### src/rtl/multicycle_control_pkg.sv
// multicycle_control_pkg: shared state, class, opcode and mux encodings for the RV32I multicycle control unit.
// MC_CONTROL_JUMP_EN adds the JUMP state and JAL/JALR decoding.
package multicycle_control_pkg;
  typedef enum logic [3:0] {
    S_BOOT   = 4'd0,
    S_FETCH  = 4'd1,
    S_DECODE = 4'd2,
    S_EXEC   = 4'd3,
    S_ADDR   = 4'd4,
    S_MEM    = 4'd5,
    S_WB     = 4'd6,
    S_BRANCH = 4'd7,
`ifdef MC_CONTROL_JUMP_EN
    S_JUMP   = 4'd8,
`endif
    S_FAULT  = 4'd9
  } state_t;
  typedef enum logic [2:0] {C_NONE, C_R, C_I, C_LW, C_SW, C_BEQ, C_JAL, C_JALR} cls_t;
  localparam logic [4:0] OP_R    = 5'b01100;
  localparam logic [4:0] OP_I    = 5'b00100;
  localparam logic [4:0] OP_LW   = 5'b00000;
  localparam logic [4:0] OP_SW   = 5'b01000;
  localparam logic [4:0] OP_BEQ  = 5'b11000;
  localparam logic [4:0] OP_JAL  = 5'b11011;
  localparam logic [4:0] OP_JALR = 5'b11001;
  localparam logic [1:0] ALUOP_ADD = 2'b00;
  localparam logic [1:0] ALUOP_BR  = 2'b01;
  localparam logic [1:0] ALUOP_R   = 2'b10;
  localparam logic [1:0] ALUOP_I   = 2'b11;
  localparam logic [1:0] PCSRC_SEQ = 2'b00;
  localparam logic [1:0] PCSRC_BR  = 2'b01;
  localparam logic [1:0] PCSRC_JMP = 2'b10;
  localparam logic [1:0] PCSRC_REG = 2'b11;
  function automatic cls_t classify(input logic [4:0] op);
    return op == OP_R   ? C_R :
           op == OP_I   ? C_I :
           op == OP_LW  ? C_LW :
           op == OP_SW  ? C_SW :
           op == OP_BEQ ? C_BEQ :
`ifdef MC_CONTROL_JUMP_EN
           op == OP_JAL  ? C_JAL :
           op == OP_JALR ? C_JALR :
`endif
           C_NONE;
  endfunction
  function automatic state_t decode_next(input cls_t c);
    return (c == C_R  || c == C_I)  ? S_EXEC :
           (c == C_LW || c == C_SW) ? S_ADDR :
           c == C_BEQ               ? S_BRANCH :
`ifdef MC_CONTROL_JUMP_EN
           (c == C_JAL || c == C_JALR) ? S_JUMP :
`endif
           S_FAULT;
  endfunction
endpackage

### src/rtl/multicycle_control_mem_wait_timer.sv
// mem_wait_timer: counts unacknowledged memory request cycles and flags expiry on the last allowed one.
module mem_wait_timer #(
  parameter int MEM_TIMEOUT = 16
) (
  input  logic clk,
  input  logic rst_n,
  input  logic clear,
  input  logic waiting,
  output logic expired
);
  localparam int W = MEM_TIMEOUT > 0 ? $clog2(MEM_TIMEOUT + 1) : 1;
  localparam logic [W-1:0] LAST = W'(MEM_TIMEOUT > 0 ? MEM_TIMEOUT - 1 : 0);
  logic [W-1:0] cnt;
  always_ff @(posedge clk or negedge rst_n)
    if (!rst_n) cnt <= '0;
    else if (clear) cnt <= '0;
    else if (waiting && cnt != LAST) cnt <= cnt + 1'b1;
  assign expired = (MEM_TIMEOUT > 0) && waiting && cnt == LAST;
endmodule

### src/rtl/multicycle_control.sv
// multicycle_control: RV32I multicycle sequencer with memory handshake timeout and sticky fault.
// MC_CONTROL_JUMP_EN enables JAL/JALR through the JUMP state.
module multicycle_control
  import multicycle_control_pkg::*;
#(
  parameter int OPCODE_W    = 5,
  parameter int ALUOP_W     = 2,
  parameter int MEM_TIMEOUT = 16
) (
  input  logic                clk,
  input  logic                rst_n,
  input  logic [OPCODE_W-1:0] opcode,
  input  logic                mem_ready,
  input  logic                branch_taken,
  output logic                ir_write,
  output logic                pc_write,
  output logic [1:0]          pc_src,
  output logic                mem_req,
  output logic                mem_we,
  output logic                alu_src,
  output logic [ALUOP_W-1:0]  alu_op,
  output logic                mem_to_reg,
  output logic                reg_write,
  output logic                jump_link,
  output logic                retire,
  output logic                fault,
  output logic [3:0]          state_o
);
  state_t state, next;
  cls_t cls;
  logic [1:0] aop;
  logic expired, clear;
  assign clear = next != state && (next == S_FETCH || next == S_MEM);
  mem_wait_timer #(.MEM_TIMEOUT(MEM_TIMEOUT)) u_timer (
    .clk(clk),
    .rst_n(rst_n),
    .clear(clear),
    .waiting(mem_req && !mem_ready),
    .expired(expired)
  );
  always_ff @(posedge clk or negedge rst_n)
    if (!rst_n) begin
      state <= S_BOOT;
      cls <= C_NONE;
    end else begin
      state <= next;
      if (state == S_DECODE) cls <= classify(opcode[4:0]);
    end
  always_comb begin
    next = state;
    ir_write = 1'b0;
    pc_write = 1'b0;
    pc_src = PCSRC_SEQ;
    mem_req = 1'b0;
    mem_we = 1'b0;
    alu_src = 1'b0;
    aop = ALUOP_ADD;
    mem_to_reg = 1'b0;
    reg_write = 1'b0;
    jump_link = 1'b0;
    retire = 1'b0;
    fault = 1'b0;
    case (state)
      S_BOOT: next = S_FETCH;
      S_FETCH: begin
        mem_req = 1'b1;
        ir_write = mem_ready;
        next = mem_ready ? S_DECODE : expired ? S_FAULT : S_FETCH;
      end
      S_DECODE: next = decode_next(classify(opcode[4:0]));
      S_EXEC: begin
        alu_src = cls == C_I;
        aop = cls == C_I ? ALUOP_I : ALUOP_R;
        next = S_WB;
      end
      S_ADDR: begin
        alu_src = 1'b1;
        next = S_MEM;
      end
      S_MEM: begin
        mem_req = 1'b1;
        mem_we = cls == C_SW;
        pc_write = mem_ready && cls == C_SW;
        retire = mem_ready && cls == C_SW;
        next = mem_ready ? (cls == C_SW ? S_FETCH : S_WB) : expired ? S_FAULT : S_MEM;
      end
      S_WB: begin
        reg_write = 1'b1;
        mem_to_reg = cls == C_LW;
        pc_write = 1'b1;
        retire = 1'b1;
        next = S_FETCH;
      end
      S_BRANCH: begin
        aop = ALUOP_BR;
        pc_write = 1'b1;
        pc_src = branch_taken ? PCSRC_BR : PCSRC_SEQ;
        retire = 1'b1;
        next = S_FETCH;
      end
`ifdef MC_CONTROL_JUMP_EN
      S_JUMP: begin
        reg_write = 1'b1;
        jump_link = 1'b1;
        pc_write = 1'b1;
        pc_src = cls == C_JALR ? PCSRC_REG : PCSRC_JMP;
        alu_src = 1'b1;
        retire = 1'b1;
        next = S_FETCH;
      end
`endif
      S_FAULT: fault = 1'b1;
      default: next = S_FAULT;
    endcase
  end
  assign alu_op = ALUOP_W'(aop);
  assign state_o = state;
endmodule

### config.mk
export PLATFORM = asap7
export DESIGN_NAME = multicycle_control
export DESIGN_NICKNAME = d
export VERILOG_FILES = /design/src/rtl/multicycle_control_pkg.sv /design/src/rtl/multicycle_control_mem_wait_timer.sv /design/src/rtl/multicycle_control.sv
export SDC_FILE = /design/constraint.sdc
export NUM_CORES = 1
export LEC_CHECK = 0
export ABC_AREA = 1
export BUFFER_PORTS_ARGS = -buffer_cell BUFx2_ASAP7_75t_R
export CORE_ASPECT_RATIO = 2
export CORE_MARGIN = 0.5
export CORE_UTILIZATION = 32
export CORNER = BC
export DETAILED_ROUTE_END_ITERATION = 10
export GPL_ROUTABILITY_DRIVEN = 1
export PLACE_DENSITY = 0.64
export SLEW_MARGIN = 10
export SYNTH_ARGS = -nofsm -noshare
export SYNTH_HDL_FRONTEND = slang
export SYNTH_SLANG_ARGS = --single-unit
### constraint.sdc
# times in ps, capacitances in fF
create_clock -name clk -period 230 [get_ports clk]
set_input_delay 57.5 -clock clk [delete_from_list [all_inputs] [get_ports clk]]
set_output_delay 57.5 -clock clk [all_outputs]
set_load 1 [all_outputs]
[After elaboration in Yosys (flattened, before gate mapping)]
Cells that the tools add are included.
Storage, ports and cells
  bits in registers: 12
  output and inout bits: 18
Operators by class
  muxes and demuxes: 28
  reductions and logical operators: 15
  add/subtract/negate cells: 1
  equality and inequality tests: 25
Operator list (count)
  4-bit two-way mux: 7
  4-bit one-hot mux with 7 select lines: 1
  4-bit by 3-bit == test with 1-bit output, second input constant: 5
  3-bit two-way mux: 6
  5-bit by 4-bit == test with 1-bit output, second input constant: 3
  3-bit by 2-bit == test with 1-bit output, second input constant: 4
  5-bit two-way mux: 2
  3-bit == test, second input constant: 3
  1-bit two-way mux: 9
  4-bit by 1-bit == test with 1-bit output, second input constant: 2
  4-bit by 2-bit == test with 1-bit output, second input constant: 2
  5-bit by 1-bit adder with 5-bit output, second input constant: 1
  5-bit by 3-bit == test with 1-bit output, second input constant: 1
  5-bit == test, second input constant: 1
  1-bit logical AND: 5
  5-bit logical NOT: 1
  5-bit by 4-bit inequality test with 1-bit output, second input constant: 1
  4-bit == test, second input constant: 1
  4-bit logical NOT: 1
  4-bit inequality test: 1
  1-bit one-hot mux with 2 select lines: 2
  2-bit one-hot mux with 2 select lines: 1
  2-bit OR reduction: 2
  3-bit by 1-bit == test with 1-bit output, second input constant: 1
  other kinds (4): 6

[Longest topological paths before layout]
Gate-level depths: netlist (run 1).
  word-level depth: 15
  mapped depth: 11
  gate-level depth less buffers: 11

[Hierarchy]
From an unflattened synthesis (run 1), not the netlist that was laid out.
Unflattened totals
  cells, all modules: 141
  area total of the unflattened synthesis: 16.752 sq um
By module, submodules not included
  multicycle_control: cells an instance 101, instances 1, seq. area each 2.654 sq um, area each 11.431 sq um
  mem_wait_timer: cells an instance 40, instances 1, seq. area each 1.895 sq um, area each 5.322 sq um

[Worst setup path after synthesis (run 1)]
OpenSTA, ideal clock, no wires.
  path kind: register to register
  start point: register state[0] (netlist: state_o[0])
  end point: register u_timer.cnt[3]
  clock period less this slack: 209.5 ps
  library setup time: 14.9 ps
  data arrival time: 194.6 ps
  slack: 20.5 ps
  cell stages (with the launch flop): 10
  cells stage by stage: DFFASRHQNx1 > INVx6 > NAND2x2 > NOR2x2 > NAND2x2 > NAND2x2 > OAI21x1 > NOR2x2 > OR2x2 > NAND2x2
On the way
  longest elaborated chain between the ends: 12
  elaborated cells on any way between the ends: 27
  classes of those cells: 11 x eq/ne; 7 x mux; 9 x reduce/logical
Ends and longest elaborated chain
  from (decl): RTL line multicycle_control.sv:29  | state_t state, next;
  from (signal assigned): RTL line multicycle_control.sv:46  | state <= next;
  4-bit by 3-bit == test with 1-bit output / 4-bit by 1-bit == test with 1-bit output (equally long branches): RTL line multicycle_control.sv:63  | case (state)
  2-bit OR reduction (no line)
  1-bit two-way mux: RTL line multicycle_control.sv:63
  1-bit logical AND: RTL line multicycle_control.sv:38  | .waiting(mem_req && !mem_ready),
  1-bit logical AND: RTL line multicycle_control_mem_wait_timer.sv:18  | assign expired = (MEM_TIMEOUT > 0) && waiting && cnt == LAST;
  4-bit two-way mux (on tied branches) (2 in a row): RTL line multicycle_control.sv:85, multicycle_control.sv:68
  4-bit one-hot mux with 7 select lines: RTL line multicycle_control.sv:63
  4-bit by 1-bit == test with 1-bit output / 4-bit by 3-bit == test with 1-bit output (equally long branches): RTL line multicycle_control.sv:33  | assign clear = next != state && (next == S_FETCH || next == S_MEM);
  1-bit logical OR: RTL line multicycle_control.sv:33
  1-bit logical AND: RTL line multicycle_control.sv:33
  5-bit two-way mux / 2-bit nonzero test (equally long branches)
  to (signal assigned): RTL line multicycle_control_mem_wait_timer.sv:17  | else if (waiting && cnt != LAST) cnt <= cnt + 1'b1;
  to (decl): RTL line multicycle_control_mem_wait_timer.sv:13  | logic [W-1:0] cnt;
Several ways; a longest one is shown, not always the timed one.
A chain may end at the register's enable or synchronous reset.

[Worst setup path after layout (run 1)]
  start point: register state[3] (netlist: state_o[3])
  end point: output port alu_op[0]
On the way
  longest elaborated chain between the ends: 2
  elaborated cells on any way between the ends: 3
  classes of those cells: 2 x eq/ne; 1 x mux
Ends and longest elaborated chain
  4-bit by 3-bit == test with 1-bit output / 4-bit by 2-bit == test with 1-bit output (equally long branches): RTL line multicycle_control.sv:63
  2-bit one-hot mux with 2 select lines (*): RTL line multicycle_control.sv:63
  to (decl): RTL line multicycle_control.sv:21  | output logic [ALUOP_W-1:0] alu_op,
Mark *: on every way between the ends. The rest lies on a longest branch, timed or not.

==> metrics.txt, run 1 <==
drt wl/cell about 1.1 um; sw frac 50.7%; CTS buffer count 3; synth top area cells DFFASRHQNx1, NAND2x2, NOR2x1; Iteration-0 DRC Markers 23; nature of the critical path endpoint output port; CP arrival ~170 ps; Yosys reg bits 12; Max Cap Viol 0; Die Ht 10.9 um; die area 64.8 um2; fin util 44.3%; Syn Inst Count 128; Crit Path Max Fanout 5; Post-synth top flop DFFASRHQNx1; # DRC 0; most frequent cells in the layout BUFx2, INVx1, NOR2x1; count of cell types in the netlist 28; clock latency on the worst-skew pair just under 30 ps; FFs w/ async S/R, synth 100%; Crit Path Category reg2out; max frequency 4460 MHz; post-route ant nets 0; Layout area overhead 33.4%; Final setup violation count 0; outcome complete, no violations; # H-tree levels 1; hold_buf cts 0; Total Routed Length 257 um; total track usage just over 5%; WHS between 20 and 30 ps; worst reg2reg path depth 11; Rel. slew slack 85.8%; commonest non-fill, non-tap cell in the layout BUFx2; Psw 0.000291 W; Remaining Overflow, GRT 0; area of the core 47.2 um2; Layout Skew between 1.5 and 2 ps; Via density about 4.7; Flop pwr share approximately a quarter; clock buffer depth 2; slew at the pin with the worst max-slew slack 45.5 ps; Worst setup SP type flip-flop; M2 wire length 94 um; Worst R2R Start state_o[0]; largest net degree at the start of global routing 13; Die Span X roughly 5.9 um; vias approximately 1,100; first-pass GRT wire length 431 um; Fin. Hold Viols 0; Final period util 97.5%; Worst Hold Class in2async; CTS tree done; Cell Rows 36; Max Slew Vio Count 0; Yosys top cell area share 29.0%; # diodes 0; P_leak ~11 nW; Mapped Avg Cell Area ~0.12 um2; gp weighted congestion 0.504; reg2reg setup slack roughly 18 ps; CTS Sinks 12; HPWL after DPL 221 um; routed length on M3 131 um; IO Port Bufs 24; Cell Int Power 0.000282 W; PD cells around 27,000 nW/um2; VDD IR max 8.03 mV; combinational share of power 69.3%; cell taking the most area after synthesis DFFASRHQNx1; drt pass-1 iters 2; R2R Path End u_timer.cnt[4]; share of layout cells above drive strength 1 37.2%; starting density of the core 33.2%; RSZ-0062 raised after global routing false; final worst path period need approximately 220 ps; Root Buffer BUFx2; M4 WL 26 um; Final #Nets 183; Setup Total Neg Slack 0 ps; post-synthesis sequential area ratio 29.0%; vias in the first global route 1,065; I/O pin cnt 27; clock slew at reported path FFs approximately 15 ps; Worst EP required 173 ps; clock power share 7.1%; Post-Syn Area 15.7 um2; yosys warns 1
power by group through the flow:
stage | sequential, W | clock, W | combinational (W)
floorplan | 0.000141 | 0 | 0.000291
global placement | 0.000142 | 0 | 0.000351
detailed placement | 0.000143 | 0 | 0.000354
CTS | 0.000135 | 0.0000426 | 0.000388
global route | 0.000137 | 0.0000459 | 0.000414
finish | 0.000135 | 0.0000409 | 0.000397
final cells by class:
cell class                      instances  area [um2]
Multi-Input combinational cell         82        9.33
Tap cell                               72        2.10
Clock buffer                            3       0.219
Sequential cell                        12        4.55
Timing Repair Buffer                   33        2.65
Fill cell                             261        26.3
Inverter                               28        1.44
Tie cell                               14       0.612
synth_stat cells (2+ instances only):
cell         instances
DFFASRHQNx1         12
OR4x1                2
NAND2x2             10
AO21x1               2
NAND2x1             13
NOR2x1              16
INVx1               24
NAND3x1              4
AOI211x1             2
NOR3x1               3
AOI21x1              4
NOR2x2               5
AND2x2               2
AO32x1               3
BUFx2                3
INVx6                2
AND3x1               5
OAI21x1              6
worst max path at each step:
stage,startpoint,endpoint,slack [ps],cells after the start
finish,state_o[3],alu_op[0],6,6
global route,state_o[3],alu_op[0],0.1,6
CTS,state_o[3],alu_src,2,7
detailed placement,opcode[0],u_timer.cnt[4],20,11
global placement,opcode[0],u_timer.cnt[3],20,10
floorplan,state_o[0],u_timer.cnt[3],21,9
what timing repair did:
| item | 4_1_cts | 5_1_grt |
|---|---|---|
| pin swaps | 2 | 1 |
| setup endpoints to repair | 5 | 4 |
| setup buffers | 4 | 3 |
| resized for setup | 3 | 2 |
logic make-up after synthesis:
kind of cell | count (synthesis) | synth area share, %
compound gates | 19 | 14.6
xor+xnor | 1 | 1.02
buf+inv | 32 | 11.0
flops | 12 | 29.0
other cells | 2 | 0.558
simple gates | 62 | 43.8
state kept, by name, indices dropped and copies added (netlist names):
signal,flops
u_timer.cnt,5
state_o,4
cls,3
metal layers:
| metal | share of wire (%) | GRT usage (%) |
|---|---|---|
| M7 | 0 | 0 |
| M6 | 0 | 0 |
| M5 | 1.6 | 1.64 |
| M4 | 10 | 1.47 |
| M3 | 51 | 10.5 |
| M2 | 37 | 11.1 |
critical path, cell delays in order (launching register included):
cell and delay (ps):
DFFASRHQNx1 43, BUFx6f 18, NAND2x2 9, INVx2 9, AND3x2 24, AO32x1 19
BUFx2 14
through the flow:
stage	setup WS (ps)	total power (W)	std cells	instance area, um2
4_1_cts	2.33	0.000566	241	20.6
2_1_floorplan	20.5	0.000432	140	16.2
3_3_place_gp	20.3	0.000494	234	19.9
5_1_grt	0.108	0.000597	244	20.9
3_5_place_dp	19.7	0.000496	234	19.9
6_report	5.66	0.000573	244	20.9
Note: power is estimated with default switching activity, not from simulation.
==> run 2, diff against run 1 <==
Settings changed: PLACE_DENSITY 0.64 to unset.
==> metrics.txt, run 2 (synthesis gave the netlist of run 1 again) <==
outcome complete, no violations; Worst Hold Class in2async; Max Slew Vio Count 0 (unchanged); Final setup violation count 0 (unchanged); setup ws final 3.99 ps (-1.67 ps); Crit Path Max Fanout 5 (unchanged); Rel. slew slack 85.8% (about the same); R2R Path End u_timer.cnt[3]; CTS Sinks 12 (unchanged); max frequency 4420 MHz (-0.74%); CP max stage delay 44 ps (about the same); PD cells 28,400 nW/um2 (+3.8%); VDD IR max 11.7 mV (+45%); first-pass GRT wire length 438 um (+1.6%); Crit Path Category reg2out; commonest non-fill, non-tap cell in the layout BUFx2; M3 GRT Util 10.3% (-0.28 points); drt wl/cell 1.06 um (+0.71%); critical-path cell list BUFx6f -> NAND2x2 -> INVx2 -> AND3x4 -> AO32x1 -> BUFx2; Overall Power 0.000605 W (+5.7%); grt M4 use 1.33% (-0.13 points); starting density of the core 33.2% (unchanged); P_leak 11.1 nW (+2.2%); vias 1,111 (-2.2%); reg2reg setup slack 16 ps (-2 ps); combinational share of power 66.7% (-2.6 points); RSZ-0062 raised after global routing false; Flop pwr share 22.8% (-0.8 points); crit path launch state_o[3]; final worst path period need 226 ps (+1.67 ps); Worst setup SP type flip-flop; Fin. Hold Viols 0 (unchanged); nature of the critical path endpoint output port; max reg flops 5 (unchanged); Cell Rows 36 (unchanged); Worst R2R Start state_o[1]; Place WS 19.5 ps (-0.194 ps); most frequent cells in the layout BUFx2, INVx1, NOR2x1; share of layout cells above drive strength 1 37.7% (+0.50 points); clock slew at reported path FFs 17 ps (+2 ps); Psw 0.000297 W (+2.1%); clock buffer depth 2 (unchanged); # DRC 0 (unchanged); Multi-input gate area 9.43 um2 (+1.1%); WHS 27.8 ps (-1.49 ps); Root Buffer BUFx2; area of the core 47.2 um2 (unchanged); slew at the pin with the worst max-slew slack 45.5 ps (-0.0541 ps); Final period util 98.3% (+0.73 points); IO Port Bufs 24 (unchanged); Seq. cell area 4.55 um2 (unchanged); Via density 4.50 (-3.4%); clock latency on the worst-skew pair 30 ps (about the same); CP arrival 169 ps (+2 ps); # diodes 0 (unchanged); worst reg2reg path depth 10 (-1); Die Span X 5.95 um (unchanged); Layout area overhead 35.9%; Total Routed Length 262 um (+1.9%); Largest Register u_timer.cnt; gp weighted congestion 0.501 (-0.58%); clock power share 10.5% (+3.4 points); Max Cap Viol 0 (unchanged); Final #Nets 185 (+1.1%); post-route ant nets 0 (unchanged); slowest cell on the critical path DFFASRHQNx1; Remaining Overflow, GRT 0 (unchanged); total track usage 5.18% (+0.079 points); vias in the first global route 1,036 (-2.7%); CTS buffer count 3 (unchanged); hold_buf cts 0 (unchanged); Die Ht 10.9 um (unchanged); Cell Int Power 0.000309 W (+9.4%); I/O pin cnt 27 (unchanged); die area 64.8 um2 (unchanged); largest net degree at the start of global routing 13 (unchanged); Iteration-0 DRC Markers 15 (-35%); HPWL after DPL 225 um (+1.6%); sw frac 49.0% (-1.7 points); Worst EP required 173 ps (about the same); drt pass-1 iters 2 (unchanged); global routing's busiest layer M2; Setup crit end alu_op[0]; M2 usage in global routing 12.0% (+0.94 points); Filler cells 272 (+4.2%); CTS tree done; Layout Skew 1.92 ps (+0.163 ps); # H-tree levels 1 (unchanged)
-- run 2: what timing repair did --
action                     CTS  global route
pin swaps                    2             2
setup endpoints to repair    6             4
setup buffers                3             6
cloned                       0             0
resized for setup            4             1
-- run 2: worst min path at each step --
stage,start,to,depth (start not counted)
6_report,rst_n,cls[1],1
5_1_grt,rst_n,cls[1],1
4_1_cts,rst_n,cls[1],1
3_5_place_dp,u_timer.cnt[1],u_timer.cnt[1],3
3_3_place_gp,u_timer.cnt[1],u_timer.cnt[1],3
2_1_floorplan,rst_n,cls[0],0
-- run 2: metal layers --
| metal | routed length [um] | vias up | part of all wire (%) |
|---|---|---|---|
| M1 | - | 474 | - |
| M2 | 105 | 590 | 40 |
| M3 | 132 | 41 | 50 |
| M4 | 19 | 6 | 7.3 |
| M5 | 4 | 0 | 1.5 |
| M6 | 0 | 0 | 0 |
| M7 | 0 | - | 0 |
-- run 2: worst max-delay path, delay by kind of cell, from the launching register on --
kind / cells / cell delay (ps)
and+or+nand+nor: 2 / 29
AOI/OAI and AO/OA: 1 / 21
buffers and inverters: 3 / 43
DFF: 1 / 44
-- run 2: layout make-up --
| type | count | area share, % |
|---|---|---|
| timing repair buffer | 35 | 13.1 |
| clock buffer | 4 | 1.85 |
| tap | 72 | 9.86 |
| sequential | 12 | 21.4 |
| inverter | 28 | 6.71 |
| tie | 14 | 2.87 |
| multi-input combinational | 82 | 44.3 |
-- run 2: stage by stage --
step	setup TNS, ps	utilization [%]	std cells	instance area [um2]
after CTS	-0.883	43.7	241	20.7
after global placement	0	42.2	234	19.9
after detailed placement	0	42.2	234	19.9
after global routing	0	45.1	247	21.3
final	0	45.1	247	21.3
after floorplan	0	-	140	16.2
-- run 2: power by group through the flow --
| stage | combinational [W] | clock (W) | sequential (W) |
|---|---|---|---|
| 5_1_grt | 0.000421 | 0.0000672 | 0.000140 |
| 3_3_place_gp | 0.000351 | 0 | 0.000142 |
| 2_1_floorplan | 0.000291 | 0 | 0.000141 |
| 6_report | 0.000404 | 0.0000636 | 0.000138 |
| 3_5_place_dp | 0.000353 | 0 | 0.000143 |
| 4_1_cts | 0.000376 | 0.0000650 | 0.000138 |
